File: src/rtl/sddr_cmd_phy.sv
// DDR3 command/address PHY: power-up pin sequencing (RESET#, CKE, CK enable)
// followed by a valid/ready command path into a fixed-depth register
// pipeline that drives the command/address pins. Idle cycles issue NOPs.
//
// state      | meaning
// -----------+-------------------------------------------------------------
// RESET_LOW  | RESET# and CKE low, CS# high; counting RESET_CYCLES
// CKE_LOW    | RESET# high, CKE low, CS# high; counting CKE_CYCLES
// XPR_WAIT   | CKE high, pipeline issues NOPs; counting XPR_CYCLES
// READY      | commands accepted; terminal until reset
module sddr_cmd_phy #(
  parameter int BANK_BITS    = 3,
  parameter int ADDR_BITS    = 14,
  parameter int CMD_STAGES   = 1,
  parameter int RESET_CYCLES = 40000,
  parameter int CKE_CYCLES   = 100000,
  parameter int XPR_CYCLES   = 64
) (
  input  logic                 in_ddr_clock_i,
  input  logic                 in_phy_reset_n_i,
  input  logic                 ctl_valid_i,
  output logic                 ctl_ready_o,
  input  logic                 ctl_ras_n_i,
  input  logic                 ctl_cas_n_i,
  input  logic                 ctl_we_n_i,
  input  logic [BANK_BITS-1:0] ctl_ba_i,
  input  logic [ADDR_BITS-1:0] ctl_addr_i,
  input  logic                 ctl_odt_i,
  output logic                 phy_init_done_o,
  output logic                 ck_en_o,
  output logic                 ddr3_reset_n_o,
  output logic                 ddr3_cke_o,
  output logic                 ddr3_cs_n_o,
  output logic                 ddr3_ras_n_o,
  output logic                 ddr3_cas_n_o,
  output logic                 ddr3_we_n_o,
  output logic                 ddr3_odt_o,
  output logic [BANK_BITS-1:0] ddr3_ba_o,
  output logic [ADDR_BITS-1:0] ddr3_addr_o
);

  localparam logic [1:0] ST_RESET_LOW = 2'd0;
  localparam logic [1:0] ST_CKE_LOW   = 2'd1;
  localparam logic [1:0] ST_XPR_WAIT  = 2'd2;
  localparam logic [1:0] ST_READY     = 2'd3;

  // One shared down-counter, wide enough for the longest phase.
  localparam int MAX_RC  = (RESET_CYCLES > CKE_CYCLES) ? RESET_CYCLES : CKE_CYCLES;
  localparam int MAX_CNT = (MAX_RC > XPR_CYCLES) ? MAX_RC : XPR_CYCLES;
  localparam int CNT_W   = (MAX_CNT > 1) ? $clog2(MAX_CNT) : 1;

  // Each phase lasts N edges: load N-1 on entry, leave when the count is 0.
  localparam logic [CNT_W-1:0] LOAD_RESET = CNT_W'(RESET_CYCLES - 1);
  localparam logic [CNT_W-1:0] LOAD_CKE   = CNT_W'(CKE_CYCLES - 1);
  localparam logic [CNT_W-1:0] LOAD_XPR   = CNT_W'(XPR_CYCLES - 1);

  // Pipeline entry layout: {cs_n, ras_n, cas_n, we_n, odt, ba, addr}.
  localparam int ENT_W = 5 + BANK_BITS + ADDR_BITS;
  localparam logic [ENT_W-1:0] ENT_IDLE = {4'b1111, 1'b0, {BANK_BITS{1'b0}}, {ADDR_BITS{1'b0}}};

  logic [1:0]           state_q, state_d;
  logic [CNT_W-1:0]     cnt_q, cnt_d;
  logic                 reset_n_q, cke_q, ready_q, ck_en_q;
  logic [BANK_BITS-1:0] last_ba_q, last_ba_d;
  logic [ADDR_BITS-1:0] last_addr_q, last_addr_d;
  logic [ENT_W-1:0]     ent_d;
  logic [ENT_W-1:0]     pipe_q [CMD_STAGES];
  logic                 accept;
  logic                 cmd_active;

  // Sequencer next state: count down the current phase, then advance.
  always_comb begin
    state_d = state_q;
    cnt_d   = cnt_q;
    case (state_q)
      ST_RESET_LOW: begin
        if (cnt_q == '0) begin
          state_d = ST_CKE_LOW;
          cnt_d   = LOAD_CKE;
        end else begin
          cnt_d = cnt_q - CNT_W'(1);
        end
      end
      ST_CKE_LOW: begin
        if (cnt_q == '0) begin
          state_d = ST_XPR_WAIT;
          cnt_d   = LOAD_XPR;
        end else begin
          cnt_d = cnt_q - CNT_W'(1);
        end
      end
      ST_XPR_WAIT: begin
        if (cnt_q == '0) begin
          state_d = ST_READY;
        end else begin
          cnt_d = cnt_q - CNT_W'(1);
        end
      end
      ST_READY: begin
        state_d = ST_READY;
      end
      default: begin
        state_d = ST_RESET_LOW;
        cnt_d   = LOAD_RESET;
      end
    endcase
  end

  // Sequencer state and the registered decodes of the next state, so the
  // pin levels change on the same edge the phase does.
  always_ff @(posedge in_ddr_clock_i) begin
    if (!in_phy_reset_n_i) begin
      state_q   <= ST_RESET_LOW;
      cnt_q     <= LOAD_RESET;
      reset_n_q <= 1'b0;
      cke_q     <= 1'b0;
      ready_q   <= 1'b0;
      ck_en_q   <= 1'b0;
    end else begin
      state_q   <= state_d;
      cnt_q     <= cnt_d;
      reset_n_q <= (state_d != ST_RESET_LOW);
      cke_q     <= (state_d == ST_XPR_WAIT) || (state_d == ST_READY);
      ready_q   <= (state_d == ST_READY);
      ck_en_q   <= 1'b1;
    end
  end

  // ready_q is exactly "state is READY", so accept never loops back into ready.
  assign accept     = ctl_valid_i && ready_q;
  assign cmd_active = (state_q == ST_XPR_WAIT) || (state_q == ST_READY);

  // Build the stage-0 entry: accepted command, NOP, or pre-CKE idle.
  // BA/ADDR keep the last accepted values so the bus does not toggle on NOPs.
  always_comb begin
    last_ba_d   = last_ba_q;
    last_addr_d = last_addr_q;
    if (accept) begin
      last_ba_d   = ctl_ba_i;
      last_addr_d = ctl_addr_i;
    end
    if (accept) begin
      ent_d = {1'b0, ctl_ras_n_i, ctl_cas_n_i, ctl_we_n_i, ctl_odt_i, ctl_ba_i, ctl_addr_i};
    end else if (cmd_active) begin
      ent_d = {4'b0111, ctl_odt_i && ready_q, last_ba_q, last_addr_q};
    end else begin
      ent_d = {4'b1111, 1'b0, last_ba_q, last_addr_q};
    end
  end

  // Held BA/ADDR for NOP cycles.
  always_ff @(posedge in_ddr_clock_i) begin
    if (!in_phy_reset_n_i) begin
      last_ba_q   <= '0;
      last_addr_q <= '0;
    end else begin
      last_ba_q   <= last_ba_d;
      last_addr_q <= last_addr_d;
    end
  end

  // Command pipeline; reset flushes anything in flight.
  always_ff @(posedge in_ddr_clock_i) begin
    if (!in_phy_reset_n_i) begin
      for (int i = 0; i < CMD_STAGES; i++) begin
        pipe_q[i] <= ENT_IDLE;
      end
    end else begin
      pipe_q[0] <= ent_d;
      for (int i = 1; i < CMD_STAGES; i++) begin
        pipe_q[i] <= pipe_q[i-1];
      end
    end
  end

  assign ctl_ready_o     = ready_q;
  assign phy_init_done_o = ready_q;
  assign ck_en_o         = ck_en_q;
  assign ddr3_reset_n_o  = reset_n_q;
  assign ddr3_cke_o      = cke_q;

  assign {ddr3_cs_n_o, ddr3_ras_n_o, ddr3_cas_n_o, ddr3_we_n_o,
          ddr3_odt_o, ddr3_ba_o, ddr3_addr_o} = pipe_q[CMD_STAGES-1];

endmodule

File: config.mk
export PLATFORM = asap7
export DESIGN_NAME = sddr_cmd_phy
export DESIGN_NICKNAME = d
export VERILOG_FILES = /design/src/rtl/sddr_cmd_phy.sv
export SDC_FILE = /design/constraint.sdc
export NUM_CORES = 1
export LEC_CHECK = 0
export BUFFER_PORTS_ARGS = -buffer_cell BUFx2_ASAP7_75t_R
export CORE_ASPECT_RATIO = 0.8
export CORE_MARGIN = 1.5
export CORE_UTILIZATION = 45
export CORNER = WC
export DETAILED_ROUTE_END_ITERATION = 10
export HOLD_SLACK_MARGIN = 12.0
export PLACE_DENSITY = 0.65
export SLEW_MARGIN = 5
export SYNTH_ARGS = -nofsm -noshare
export SYNTH_HDL_FRONTEND = slang
export SYNTH_SLANG_ARGS = --single-unit
File: constraint.sdc
# times in ps, capacitances in fF
create_clock -name in_ddr_clock_i -period 1280 [get_ports in_ddr_clock_i]
set_clock_uncertainty 15 [all_clocks]
set_input_delay 64 -clock in_ddr_clock_i [delete_from_list [all_inputs] [get_ports in_ddr_clock_i]]
set_output_delay 64 -clock in_ddr_clock_i [all_outputs]
set_load 10 [all_outputs]
Yosys cells after proc, flatten, opt, wreduce, memory -nomap -nowiden
Memory sizes are Yosys's and may differ from the RTL's.
Cells that the tools add are included.
{"block": "word_totals", "regBits": 40, "latch_bits": 0, "ramBits": 22, "rom_bits": 0, "in_bits": 24, "output_inout_bits": 27, "wordCells": 40, "n_memories": 1}
{"name": "pipe_q", "depth": 1, "width": 22, "rd": 1, "rd_ports_with_merged_regs": 0, "wr": 1, "line": "67", "text": "logic [ENT_W-1:0] pipe_q [CMD_STAGES];"}
{"block": "classes", "addsub": 1, "n_mul": 0, "div": 0, "n_lt_le_gt_ge": 0, "eq_ne": 6, "shifts": 0, "n_mux": 14, "bitwise_logic": 0, "reduce_logical": 10}
{"cell": "$mux 22", "count": 3}
{"cell": "$mux 17", "count": 3}
{"cell": "$pmux 17 s3", "count": 1}
{"cell": "$reduce_or 22->1", "count": 1}
{"cell": "$logic_not 17->1", "count": 1}
{"cell": "$sub 17x1->17 const B", "count": 1}
{"cell": "$eq 2x2->1 const B", "count": 4}
{"cell": "$pmux 2 s4", "count": 1}
{"cell": "$mux 2", "count": 3}
{"cell": "$mux 1", "count": 3}
{"cell": "$reduce_bool 3->1", "count": 1}
{"cell": "$eq 2x1->1 const B", "count": 1}
{"cell": "$logic_and 1x1->1", "count": 2}
{"cell": "$logic_not 2->1", "count": 1}
{"cell": "$logic_or 1x1->1", "count": 2}
{"cell": "$ne 2x2->1 const B", "count": 1}
{"cell": "$reduce_and 2->1", "count": 1}
{"cell": "$reduce_bool 2->1", "count": 1}

Depth between registers and ports, before layout
Gate-level depths: netlist of the first run.
{"block": "logic_depth", "depth_word": 5, "depth_mapped": 7}

Worst setup path before layout of the first run
No wires, ideal clock.
{"block": "synth_timing", "path_type": "register -> register", "startpoint": "register ready_q (netlist: ctl_ready_o)", "endpoint": "register last_addr_q[10]", "setup_ps": 9.1, "arrival_time_ps": 411.0, "required_ps": 1255.9, "setup_slack_ps": 844.9, "stages_incl_launch_ff": 7, "cell_sequence": "DFFHQNx1 > INVx1 > NAND2x1 > BUFx2 > NAND2x1 > OA211x2 > BUFx2"}
{"block": "synth_between", "elab_chain_len": 1}
{"element": "start, declared", "line": "63", "text": "logic reset_n_q, cke_q, ready_q, ck_en_q;"}
{"element": "start signal, assigned", "line": "124", "text": "ready_q <= (state_d == ST_READY);"}
{"element": "$logic_and 1x1->1", "line": "130", "text": "assign accept = ctl_valid_i && ready_q;"}
{"element": "end signal, assigned", "line": "158", "text": "last_addr_q <= last_addr_d;"}
{"element": "end, declared", "line": "65", "text": "logic [ADDR_BITS-1:0] last_addr_q, last_addr_d;"}
Every way passes these cells.
A chain may end at the register's enable or synchronous reset.

Worst setup path in the final report of the first run
{"block": "layout_timing", "startpoint": "register cnt_q[2]", "endpoint": "register cnt_q[16]"}
{"block": "layout_between", "elab_chain_len": 3, "word_cells_on_any_way": 8, "cone_classes": "1 x add/sub; 1 x eq/ne; 4 x mux; 2 x reduce/logical"}
{"element": "start, declared", "line": "62", "text": "logic [CNT_W-1:0] cnt_q, cnt_d;"}
{"element": "start signal, assigned", "line": "121", "text": "cnt_q <= cnt_d;"}
{"element": "$sub 17x1->17 or $logic_not 17->1 (tied branches)"}
{"element": "$mux 17 (tied with other cells)", "line": "93", "text": "if (cnt_q == '0) begin"}
{"element": "$pmux 17 s3 or $reduce_and 2->1 (tied branches)"}
Several ways; a longest one is shown, not always the timed one. The select of a mux whose other input is x is not followed.

==> impl_results.md, run 1 <==
* H-tree depth at 3
* Number of max-cap violations at 0
* Die ar. at around 140 um2
* Fin Setup TNS at 0 ps
* Synth cell types at 30
* Sequential area share after synthesis at around half
* Status: complete, no violations
* RSZ-0062 raised after global routing: false
* Total wire length at 609 um
* Hold endpoint: ck_en_o
* Yosys reg bits at 61
* Clock group share of total power at just over 50%
* PwrDens at ~2200 mW/mm2
* Post-placement cell count at 333
* Hold Path Class: input port to flop
* Cells along the critical path: AND5x2 > AND3x4 > AND5x2 > AND4x1 > OA21x2
* Horiz. Die Dim at about 13 um
* Post-synth ARST share at 0%
* Hold Path Origin: in_phy_reset_n_i
* Clk slew on worst S/H paths at 53 ps
* Synth Flop Type: DFFHQNx1
* Clock Sinks at 61
* Pwr Total at 0.09831 mW
* CTS tree: built
* Worst reg2reg setup slack at between 800 and 900 ps
* Post-Synthesis Cells at around 250
* Largest area contributor in the netlist: DFFHQNx1
* FMAX at roughly 2.2 GHz
* Sequential fraction of design power at between 40% and 50%
* NetSw at just under 0.02 mW
* DR vias/cell at 5.950
* CP required at ~1300 ps
* Root buffer cell: BUFx2
* Clock Path Buffers at 2
* Critical path's slowest cell: DFFHQNx1
* Crit end category: flop
* Worst path most repeated cell: AND5x2
* Most instantiated cells after synthesis: 61 x DFFHQNx1, 34 x INVx1, 26 x BUFx2
* Dpl ws at about 840 ps
* Max FO, Critical Path at 8
* Top post-synthesis cells by area: DFFHQNx1 50%, OA211x2 7.5%, NAND2x1 5.6%
* Tcrit/Tclk final at a little over a third
* Top Ports at between 50 and 60
* Detailed placer's ending HPWL at 410.5 um
* Total of warnings raised by yosys at 1
* R2R cell count at 5
* Total grt overflow at 0
* Starting DRT DRC Count at 53
* Minimum clock period at ~450 ps
* WL/cell at between 1.5 and 2 um
* Synthesized Nets at between 200 and 300
* Hold path depth at 2
* Row count at 29
* Diode count at 0
* Cts hold-fix bufs at 29
* Number of buffers inserted during clock tree synthesis at 9
* Sw frac at between 10% and 20%
* Final worst slack at between 800 and 900 ps
* Mapped cell area at between 30 and 40 um2
* Startpoint Class: flop
* Port bufs at 50
* Largest net degree at the start of global routing at 36
* Area grow syn2layout at 23.30%
* # setup viols final at 0
* DP Area at a little under 40 um2
* Post-synth top area share at about half
* Total core area at 77.80 um2
* Avg Cell Area, Syn at roughly 0.14 um2
* Fin util at between 50 and 60%
* First-pass GRT wire length at around 980 um
* CP Data Arrival Time at 506 ps
* Clock latency on the worst-skew pair at ~95 ps
* Hold Vio Cnt, Final at 0
* Max-slew violations at 0
* CP Class: flop to flop
* Worst r2r src: cnt_q[2]
* Peak per-stage delay on the critical path at roughly 110 ps
* Post-Layout Cell Count at 383
* Fillers at between 300 and 400
* Die H at 10.98 um
* Design area at between 40 and 50 um2
* Drc violations at 0
* Setup repair bufs after CTS at 0
* Hold_ws at between 15 and 20 ps
* Vias at about 2.3k
* Actual slew at the worst max-slew pin at 225.0 ps
* Number of antenna-violating nets in the routed design at 0
* Most common cell in the synthesized netlist: DFFHQNx1
* Vias in the first global route at ~2.2k
* Worst R2R End: cnt_q[16]
* DRT Pass-1 Iters at 3
* Lkg Pwr at 594.2 nW
* NumNets Final at ~340
* VDD IR max at between 1000 and 1500 uV
* Slew HR at between 20% and 30%
* Initial Util at between 40% and 50%
* Post-CTS sizing at 0
* Layout cell share with drive strength beyond 1 at roughly 50%
* GRT Util Overall at 5.363%
* RePlAce Congestion at around 0.54
* Internal Power at between 0.07 and 0.08 mW
* Comb pwr share at under 10%
-- flip-flops by register name (all words and copies together), names as in the netlist --
register	cells
ck_en_o	1
cnt_q	17
ctl_ready_o	1
ddr3_reset_n_o	1
last_addr_q	14
last_ba_q	3
pipe_q	22
state_q	2
-- worst max-delay path by stage --
stage	slack (ps)	start	end	depth (start not counted)
floorplan	845	ctl_ready_o	last_addr_q[10]	6
global placement	846	cnt_q[2]	cnt_q[16]	5
detailed placement	843	cnt_q[2]	cnt_q[16]	5
CTS	832	cnt_q[2]	cnt_q[16]	5
global route	825	cnt_q[2]	cnt_q[16]	5
finish	832	cnt_q[2]	cnt_q[16]	5
-- worst max-delay path: cells and delay by family, from the launching register on --
kind | cells | cell delay (ps)
DFF | 1 | 113
and+or+nand+nor | 4 | 264
AOI/OAI and AO/OA | 1 | 32
-- per-layer routing --
metal  up-vias  routed length, um  GRT usage [%]
M1         959                  -              -
M2        1176                252          11.57
M3         114                273          9.448
M4          30                 60          3.374
M5           0                 23          2.140
M6           0                  0              0
M7           -                  0              0
-- cell families (layout without fill, tap and decap cells) --
kind of cell             after synthesis  after routing  share of synthesized area, %
flip-flops                            61             61                         49.69
XOR/XNOR                               4              4                         1.792
buffers and inverters                 64            136                         10.71
AO/OA/AOI/OAI                         52             52                         16.01
adder cells (fa/ha/maj)                1              1                        0.3666
AND/OR/NAND/NOR                       71             71                         21.43
-- cell type report --
class / instances / area [um2] / area share (%)
Tap cell: 58 / 1.691 / 3.832
Multi-Input combinational cell: 128 / 14.17 / 32.11
Inverter: 35 / 1.545 / 3.502
Sequential cell: 61 / 17.79 / 40.30
Timing Repair Buffer: 85 / 6.197 / 14.04
Clock inverter: 2 / 0.2187 / 0.4955
Clock buffer: 14 / 2.522 / 5.715
-- layout by cell type, fill, tap and decap left out, drive strengths merged --
master	instances
MAJ	1
OA211	23
OR3	5
OA21	7
OR4	1
NAND3	4
DFFHQN	61
AND5	4
NOR2	4
NAND2	24
INV	37
AND2	9
AND3	10
OR2	4
XNOR2	2
AO21	10
AND4	6
AO221	2
AO32	1
XOR2	2
BUF	99
AOI21	7
OAI21	2
-- power by group through the flow --
stage               logic, mW  registers (mW)  clock network (mW)
floorplan             0.00160          0.0466                   0
global placement      0.00264          0.0466                   0
detailed placement    0.00263          0.0466                   0
CTS                   0.00367          0.0447              0.0501
global route          0.00404          0.0447              0.0516
finish                0.00386          0.0447              0.0498
Note: power is estimated with default switching activity, not from simulation.
==> run 2: changes to the inputs <==
--- a/config.mk
+++ b/config.mk
@@ -5,6 +5,7 @@
 export SDC_FILE = /design/constraint.sdc
 export NUM_CORES = 1
 export LEC_CHECK = 0
+export ABC_AREA = 1
 export BUFFER_PORTS_ARGS = -buffer_cell BUFx2_ASAP7_75t_R
 export CORE_ASPECT_RATIO = 0.8
 export CORE_MARGIN = 1.5
==> constraint.sdc (replaced) <==
# times in ps, capacitances in fF
create_clock -name in_ddr_clock_i -period 434 [get_ports in_ddr_clock_i]
set_clock_uncertainty 15 [all_clocks]
set_input_delay 21.7 -clock in_ddr_clock_i [delete_from_list [all_inputs] [get_ports in_ddr_clock_i]]
set_output_delay 21.7 -clock in_ddr_clock_i [all_outputs]
set_load 10 [all_outputs]
==> run 2 against run 1 <==
  * Combinational power rose to 3.8 times the previous value
  * Synthesized cell count increased by 11%
  * Synthesized area grew 4.4%
  * Largest power group is now sequential cells
  * Critical endpoint is now cnt_q[5]
==> impl_results.md, run 2 <==
* Total core area at 79.49 um2 (was 77.80 um2)
* Number of buffers inserted during clock tree synthesis at 9 (unchanged)
* Commonest non-fill, non-tap cell in the layout: BUFx2 (unchanged)
* WL/cell at 1.499 um (was 1.590 um)
* Lkg Pwr at 666.6 nW (was 594.2 nW)
* Detailed placer's ending HPWL at 474.7 um (was 410.5 um)
* Most common cell in the synthesized netlist: DFFHQNx1 (unchanged)
* CP Data Arrival Time at 480 ps (was 506 ps)
* Horiz. Die Dim at 13.19 um (was 12.97 um)
* Clock Path Buffers at 2 (unchanged)
* Slew HR at 36.20% (was 29.69%)
* Final worst slack at 10.49 ps (was 832.0 ps)
* Port bufs at 50 (unchanged)
* Flip-flop count of the largest register after layout at 22 (unchanged)
* Hold path depth at 5 (was 2)
* R2R cell count at 8 (was 5)
* First-pass GRT wire length at 1136 um (was 976 um)
* Vias at 2,631 (was 2,279)
* CP required at 490 ps (was 1338 ps)
* Max-slew violations at 0 (unchanged)
* NetSw at 0.05273 mW (was 0.01942 mW)
* Synth Flop Type: DFFHQNx1 (unchanged)
* Starting DRT DRC Count at 40 (was 53)
* # setup viols final at 0 (unchanged)
* Vias in the first global route at 2,535 (was 2,168)
* Most instantiated cells after synthesis: 61 x DFFHQNx1, 47 x NAND2x1, 44 x INVx1 (was 61 x DFFHQNx1, 34 x INVx1, 26 x BUFx2)
* Initial Util at 46.99% (was 46.01%)
* Synthesized Nets at 306 (was 277)
* Tcrit/Tclk final at 97.58% (was 35.00%)
* Post-placement cell count at 380 (was 333)
* Hold Vio Cnt, Final at 0 (unchanged)
* Internal Power at 0.1953 mW (was 0.07829 mW)
* Mapped cell area at 37.35 um2 (was 35.79 um2)
* Largest net degree at the start of global routing at 27 (was 36)
* RePlAce Congestion at 0.5104 (was 0.5399)
* Synth cell types at 21 (was 30)
* Area grow syn2layout at 31.30% (was 23.30%)
* Top Ports at 51 (unchanged)
* Post-synth ARST share at 0% (unchanged)
* Yosys reg bits at 61 (unchanged)
* Worst setup endpoint: cnt_q[5] (was cnt_q[16])
* CP Class: flop to flop (unchanged)
* Total wire length at 697 um (was 609 um)
* Layout cell share with drive strength beyond 1 at 48.65% (was 49.54%)
* DRT Pass-1 Iters at 2 (was 3)
* Minimum clock period at 423.5 ps (was 448.0 ps)
* VDD IR max at 2086 uV (was 1045 uV)
* Hold Path Origin: ctl_we_n_i (was in_phy_reset_n_i)
* Crit end category: flop (unchanged)
* H-tree depth at 3 (unchanged)
* Largest area contributor in the netlist: DFFHQNx1 (unchanged)
* Worst r2r src: cnt_q[2] (unchanged)
* Clock group share of total power at 41.4% (was 50.6%)
* Total grt overflow at 0 (unchanged)
* Avg Cell Area, Syn at 0.1325 um2 (was 0.1415 um2)
* Die ar. at 147.0 um2 (was 142.4 um2)
* Actual slew at the worst max-slew pin at 204.2 ps (was 225.0 ps)
* Root buffer cell: BUFx2 (unchanged)
* Row count at 29 (unchanged)
* Comb pwr share at 5.9% (was 3.9%)
* Sw frac at 21.20% (was 19.75%)
* Clock latency on the worst-skew pair at 93 ps (was 95 ps)
* Die H at 11.15 um (was 10.98 um)
* Largest Register: pipe_q (unchanged)
* Post-Layout Cell Count at 465 (was 383)
* Hold Path Class: input port to flop (unchanged)
* Worst reg2reg setup slack at 10 ps (was 832 ps)
* GRT Util Overall at 5.997% (was 5.363%)
* CP startpoint: cnt_q[2] (unchanged)
* PwrDens at 5070 mW/mm2 (was 2227 mW/mm2)
* Number of max-cap violations at 0 (unchanged)
* Max FO, Critical Path at 5 (was 8)
* Startpoint Class: flop (unchanged)
* Top post-synthesis cells by area: DFFHQNx1 48%, NAND2x1 11%, OA211x2 5.3% (was DFFHQNx1 50%, OA211x2 7.5%, NAND2x1 5.6%)
* NumNets Final at 427 (was 344)
* Status: complete, no violations (unchanged)
* Pwr Total at 0.2487 mW (was 0.09831 mW)
* Worst R2R End: cnt_q[5] (was cnt_q[16])
* DR vias/cell at 5.658 (was 5.950)
* CTS tree: built (unchanged)
* Drc violations at 0 (unchanged)
* Most frequent cells in the layout: 144 x BUFx2, 61 x DFFHQNx1, 46 x NAND2x1, 43 x INVx1, 17 x OA211x2 (was 94 x BUFx2, 61 x DFFHQNx1, 34 x INVx1, 23 x OA211x2, 23 x NAND2x1)
* Sequential fraction of design power at 52.7% (was 45.5%)
* Number of antenna-violating nets in the routed design at 0 (unchanged)
* Dpl ws at 16.30 ps (was 842.7 ps)
* Diode count at 0 (unchanged)
* Clock Sinks at 61 (unchanged)
* Clk slew on worst S/H paths at 50 ps (was 53 ps)
* Biggest regs: pipe_q x22, cnt_q x17, last_addr_q x14 (unchanged)
* Total of warnings raised by yosys at 1 (unchanged)
* Post-synth top area share at 47.62% (was 49.69%)
* Post-Synthesis Cells at 282 (was 253)
* FMAX at 2.361 GHz (was 2.232 GHz)
* Sequential area share after synthesis at 47.62% (was 49.69%)
-- run 2: changes by cell type after synthesis, sizes merged, moves of 6 or more --
cell and change:
OAI21 +9, OA211 -6, NOR2 +11, NAND2 +26, INV +9, AND4 -6
-- run 2: through the flow --
stage	cell area (um2)	utilization, %	TNS, ps	hold WS (ps)
after global routing	49.05	61.70	-8.687	18.21
final	49.05	61.70	0	23.70
after CTS	48.70	61.26	0	19.47
after floorplan	37.37	-	-1.578	-9.323
after global placement	41.93	52.75	0	40.88
after detailed placement	41.93	52.75	0	41.52
-- run 2: layout make-up --
type,instances,area (um2)
Fill cell,419,30.44
Sequential cell,61,17.79
Multi-Input combinational cell,149,15.72
Timing Repair Buffer,138,10.10
Inverter,44,1.939
Clock buffer,14,1.735
Tap cell,58,1.691
Clock inverter,1,0.07290
-- run 2: how the worst min path moves through the flow --
stage                     to  slack (ps)
2_1_floorplan        ck_en_o          -9
3_3_place_gp         ck_en_o          41
3_5_place_dp         ck_en_o          42
4_1_cts        pipe_q[0][18]          19
5_1_grt        pipe_q[0][18]          18
6_report       pipe_q[0][18]          24
-- run 2: metal layers --
| metal | track usage [%] | wire (um) | up-vias |
|---|---|---|---|
| M2 | 12.63 | 278 | 1360 |
| M5 | 2.558 | 38 | 0 |
| M3 | 11.59 | 325 | 123 |
| M4 | 2.519 | 55 | 39 |
| M1 | - | - | 1109 |
| M6 | 0 | 0 | 0 |
| M7 | 0 | 0 | - |
-- run 2: kinds of logic (layout without fill, tap and decap cells) --
logic type | after synthesis | in the layout | synth area share [%]
xor+xnor | 5 | 5 | 2.147
buf+inv | 72 | 197 | 10.81
flops | 61 | 61 | 47.62
compound gates | 55 | 55 | 16.32
simple gates | 89 | 89 | 23.11
-- run 2: critical path: stages (launching register included) --
cell	delay [ps]
DFFHQNx1	99
NAND2x1	38
NOR2x2	31
NAND2x2	40
NOR2x2	28
AOI21x1	47
BUFx2	58
OAI22x1	23
NAND2x1	21
-- run 2: power groups by stage --
stage / clock network, mW / logic [mW] / registers, mW
finish: 0.103 / 0.0145 / 0.131
CTS: 0.104 / 0.0144 / 0.131
floorplan: 0 / 0.00520 / 0.137
detailed placement: 0 / 0.00883 / 0.137
global placement: 0 / 0.00877 / 0.137
global route: 0.109 / 0.0153 / 0.131
-- run 2: repair_timing --
action                                  in CTS  in global routing
setup buffers                                0                  2
hold endpoints to repair                    40                  0
endpoints found under the setup margin       0                  8
hold buffers                                68                  0
resized for setup                            0                  3
==> run 3: changes to the inputs <==
--- a/config.mk
+++ b/config.mk
@@ -5,7 +5,6 @@
 export SDC_FILE = /design/constraint.sdc
 export NUM_CORES = 1
 export LEC_CHECK = 0
-export ABC_AREA = 1
 export BUFFER_PORTS_ARGS = -buffer_cell BUFx2_ASAP7_75t_R
 export CORE_ASPECT_RATIO = 0.8
 export CORE_MARGIN = 1.5
@@ -14,7 +13,6 @@
 export DETAILED_ROUTE_END_ITERATION = 10
 export HOLD_SLACK_MARGIN = 12.0
 export PLACE_DENSITY = 0.65
-export SLEW_MARGIN = 5
 export SYNTH_ARGS = -nofsm -noshare
 export SYNTH_HDL_FRONTEND = slang
 export SYNTH_SLANG_ARGS = --single-unit
==> run 3 against run 2 <==
  * Flip-flop and latch count unchanged
  * Sequential power about the same
  * Clock-buffer cell count is 2 lower
  * Hold slack got worse by 4.1 ps
  * Via count is 3.1% lower
  * Final cell count is 7.7% lower
  * Setup slack got worse by 0.42 ps
  * Power increased by 5.1%
  * Sequential share of layout area up 1.6 points
  * First-iteration DRC count is 68% higher
  * Core utilization decreased by 1.3 points
  * Design area decreased by 4.2%
  * Critical path type unchanged
  * Critical endpoint is now cnt_q[16]
  * Largest power group unchanged
==> impl_results.md, run 3 (synthesis gave the netlist of run 1 again) <==
* Status: complete, no violations (unchanged)
* Flip-flop count of the largest register after layout at 22 (unchanged)
* CP Class: flop to flop (unchanged)
* R2R cell count at 5 (was 8)
* Setup repair bufs after CTS at 0 (unchanged)
* CP Data Arrival Time at 480 ps (about the same)
* Tcrit/Tclk final at 97.68% (was 97.58%)
* Post-placement cell count at 346 (was 380)
* Clock latency on the worst-skew pair at 94 ps (was 93 ps)
* Biggest regs: pipe_q x22, cnt_q x17, last_addr_q x14 (unchanged)
* Horiz. Die Dim at 12.97 um (was 13.19 um)
* Worst path most repeated cell: AND5x2
* Row count at 29 (unchanged)
* FMAX at 2.359 GHz (was 2.361 GHz)
* Detailed placer's ending HPWL at 438.7 um (was 474.7 um)
* Layout cell share with drive strength beyond 1 at 56.06% (was 48.65%)
* Critical path's slowest cell: DFFHQNx1 (unchanged)
* Vias at 2,550 (was 2,631)
* RePlAce Congestion at 0.5395 (was 0.5104)
* Vias in the first global route at 2,435 (was 2,535)
* Top Ports at 51 (unchanged)
* Drc violations at 0 (unchanged)
* Fillers at 395 (was 419)
* Diode count at 0 (unchanged)
* # setup viols final at 0 (unchanged)
* GRT Util Overall at 5.972% (was 5.997%)
* Max FO, Critical Path at 8 (was 5)
* Number of antenna-violating nets in the routed design at 0 (unchanged)
* Hold Vio Cnt, Final at 0 (unchanged)
* Worst r2r src: cnt_q[4] (was cnt_q[2])
* Post-CTS sizing at 0 (unchanged)
* Die H at 10.98 um (was 11.15 um)
* Total core area at 77.80 um2 (was 79.49 um2)
* Initial Util at 46.01% (was 46.99%)
* Commonest non-fill, non-tap cell in the layout: BUFx2 (unchanged)
* Worst reg2reg setup slack at 10 ps (about the same)
* Largest net degree at the start of global routing at 29 (was 27)
* CP required at 490 ps (about the same)
* Dpl ws at 21.34 ps (was 16.30 ps)
* WL/cell at 1.576 um (was 1.499 um)
* Minimum clock period at 423.9 ps (was 423.5 ps)
* Clk slew on worst S/H paths at 51 ps (was 50 ps)
* Largest Register: pipe_q (unchanged)
* Clock Path Buffers at 2 (unchanged)
* Lkg Pwr at 658.5 nW (was 666.6 nW)
* Most frequent cells in the layout: 138 x BUFx2, 61 x DFFHQNx1, 34 x INVx1, 23 x OA211x2, 22 x NAND2x1 (was 144 x BUFx2, 61 x DFFHQNx1, 46 x NAND2x1, 43 x INVx1, 17 x OA211x2)
* Final worst slack at 10.08 ps (was 10.49 ps)
* Peak per-stage delay on the critical path at 95 ps (was 99 ps)
* Clock Sinks at 61 (unchanged)
* Hold endpoint: ck_en_o (was pipe_q[0][18])
* Starting DRT DRC Count at 67 (was 40)
* Max-slew violations at 0 (unchanged)
* Die ar. at 142.4 um2 (was 147.0 um2)
* Fin Setup TNS at 0 ps (unchanged)
* H-tree depth at 3 (unchanged)
* Hold path depth at 4 (was 5)
* Cells along the critical path: AND5x2 > AND3x4 > AND5x2 > AND4x1 > OA21x2 (was NAND2x1 > NOR2x2 > NAND2x2 > NOR2x2 > AOI21x1 > BUFx2 > OAI22x1 > NAND2x1)
* CTS tree: built (unchanged)
* Worst R2R End: cnt_q[16] (was cnt_q[5])
* Area grow syn2layout at 31.32% (was 31.30%)
* Port bufs at 50 (unchanged)
* Actual slew at the worst max-slew pin at 137.5 ps (was 204.2 ps)
* DR vias/cell at 5.944 (was 5.658)
* VDD IR max at 2943 uV (was 2086 uV)
* Number of buffers inserted during clock tree synthesis at 9 (unchanged)
* First-pass GRT wire length at 1099 um (was 1136 um)
* NumNets Final at 390 (was 427)
* Startpoint Class: flop (unchanged)
* Slew HR at 57.05% (was 36.20%)
* RSZ-0062 raised after global routing: false
* Hold Path Class: input port to flop (unchanged)
* Number of max-cap violations at 0 (unchanged)
* Hold Path Origin: in_phy_reset_n_i (was ctl_we_n_i)
* DRT Pass-1 Iters at 2 (unchanged)
* Cts hold-fix bufs at 67 (was 68)
* Total grt overflow at 0 (unchanged)
* PwrDens at 5558 mW/mm2 (was 5070 mW/mm2)
* Total wire length at 676 um (was 697 um)
* Root buffer cell: BUFx2 (unchanged)
* Crit end category: flop (unchanged)
* Post-Layout Cell Count at 429 (was 465)
## run 3: changes by cell type in the layout (fill, tap and decap cells not counted), sizes merged, moves of 6 or more
cell	before	now
OAI21	11	2
OA211	17	23
NAND2	50	24
NOR2	15	4
BUF	152	143
INV	45	39
AND4	0	6
## run 3: power breakdown
part | switching [mW] | internal (mW) | leakage (nW)
clock | 0.0519 | 0.0644 | 38.9
sequential | 0.000350 | 0.130 | 165
combinational | 0.00539 | 0.00809 | 455
## run 3: per-stage QoR
step                      hold WS [ps]  area, um2  power (mW)  utilization (%)
after floorplan                 -9.323      35.85      0.1413                -
after global placement           49.40      40.01      0.1451            51.42
after detailed placement         49.58      40.01      0.1451            51.42
after CTS                        16.46      47.01      0.2623            60.42
after global routing             12.22      47.01      0.2675            60.42
final                            19.65      47.01      0.2613            60.42
## run 3: routing by layer
metal,vias to the layer above,track usage [%],routed length [um]
M7,-,0,0
M6,0,0,0
M5,0,2.169,24
M4,33,2.671,57
M3,127,11.34,321
M2,1339,13.09,274
M1,1051,-,-
## run 3: worst max path at each step
stage                   from        end  slack (ps)  depth (start not counted)
finish              cnt_q[4]  cnt_q[16]          10                          5
detailed placement  cnt_q[4]  cnt_q[16]          21                          5
CTS                 cnt_q[4]  cnt_q[16]          12                          5
global route        cnt_q[4]  cnt_q[14]         0.9                          5
floorplan           cnt_q[2]  cnt_q[14]           8                          6
global placement    cnt_q[4]  cnt_q[16]          23                          5
## run 3: area by class of cell
| class | count | area (um2) | area share, % |
|---|---|---|---|
| clock buffers | 12 | 1.735 | 3.691 |
| clock inverters | 4 | 0.3791 | 0.8065 |
| inverters | 35 | 1.545 | 3.288 |
| multi-input cells | 128 | 14.23 | 30.27 |
| flip-flops and latches | 61 | 17.79 | 37.84 |
| well taps | 58 | 1.691 | 3.598 |
| repair buffers | 131 | 9.637 | 20.50 |
## run 3: critical path: cells and delay by family (launching register included)
kind	cells	cell delay, ps
AO/OA/AOI/OAI	1	32
AND/OR/NAND/NOR	4	259
flip-flops	1	95
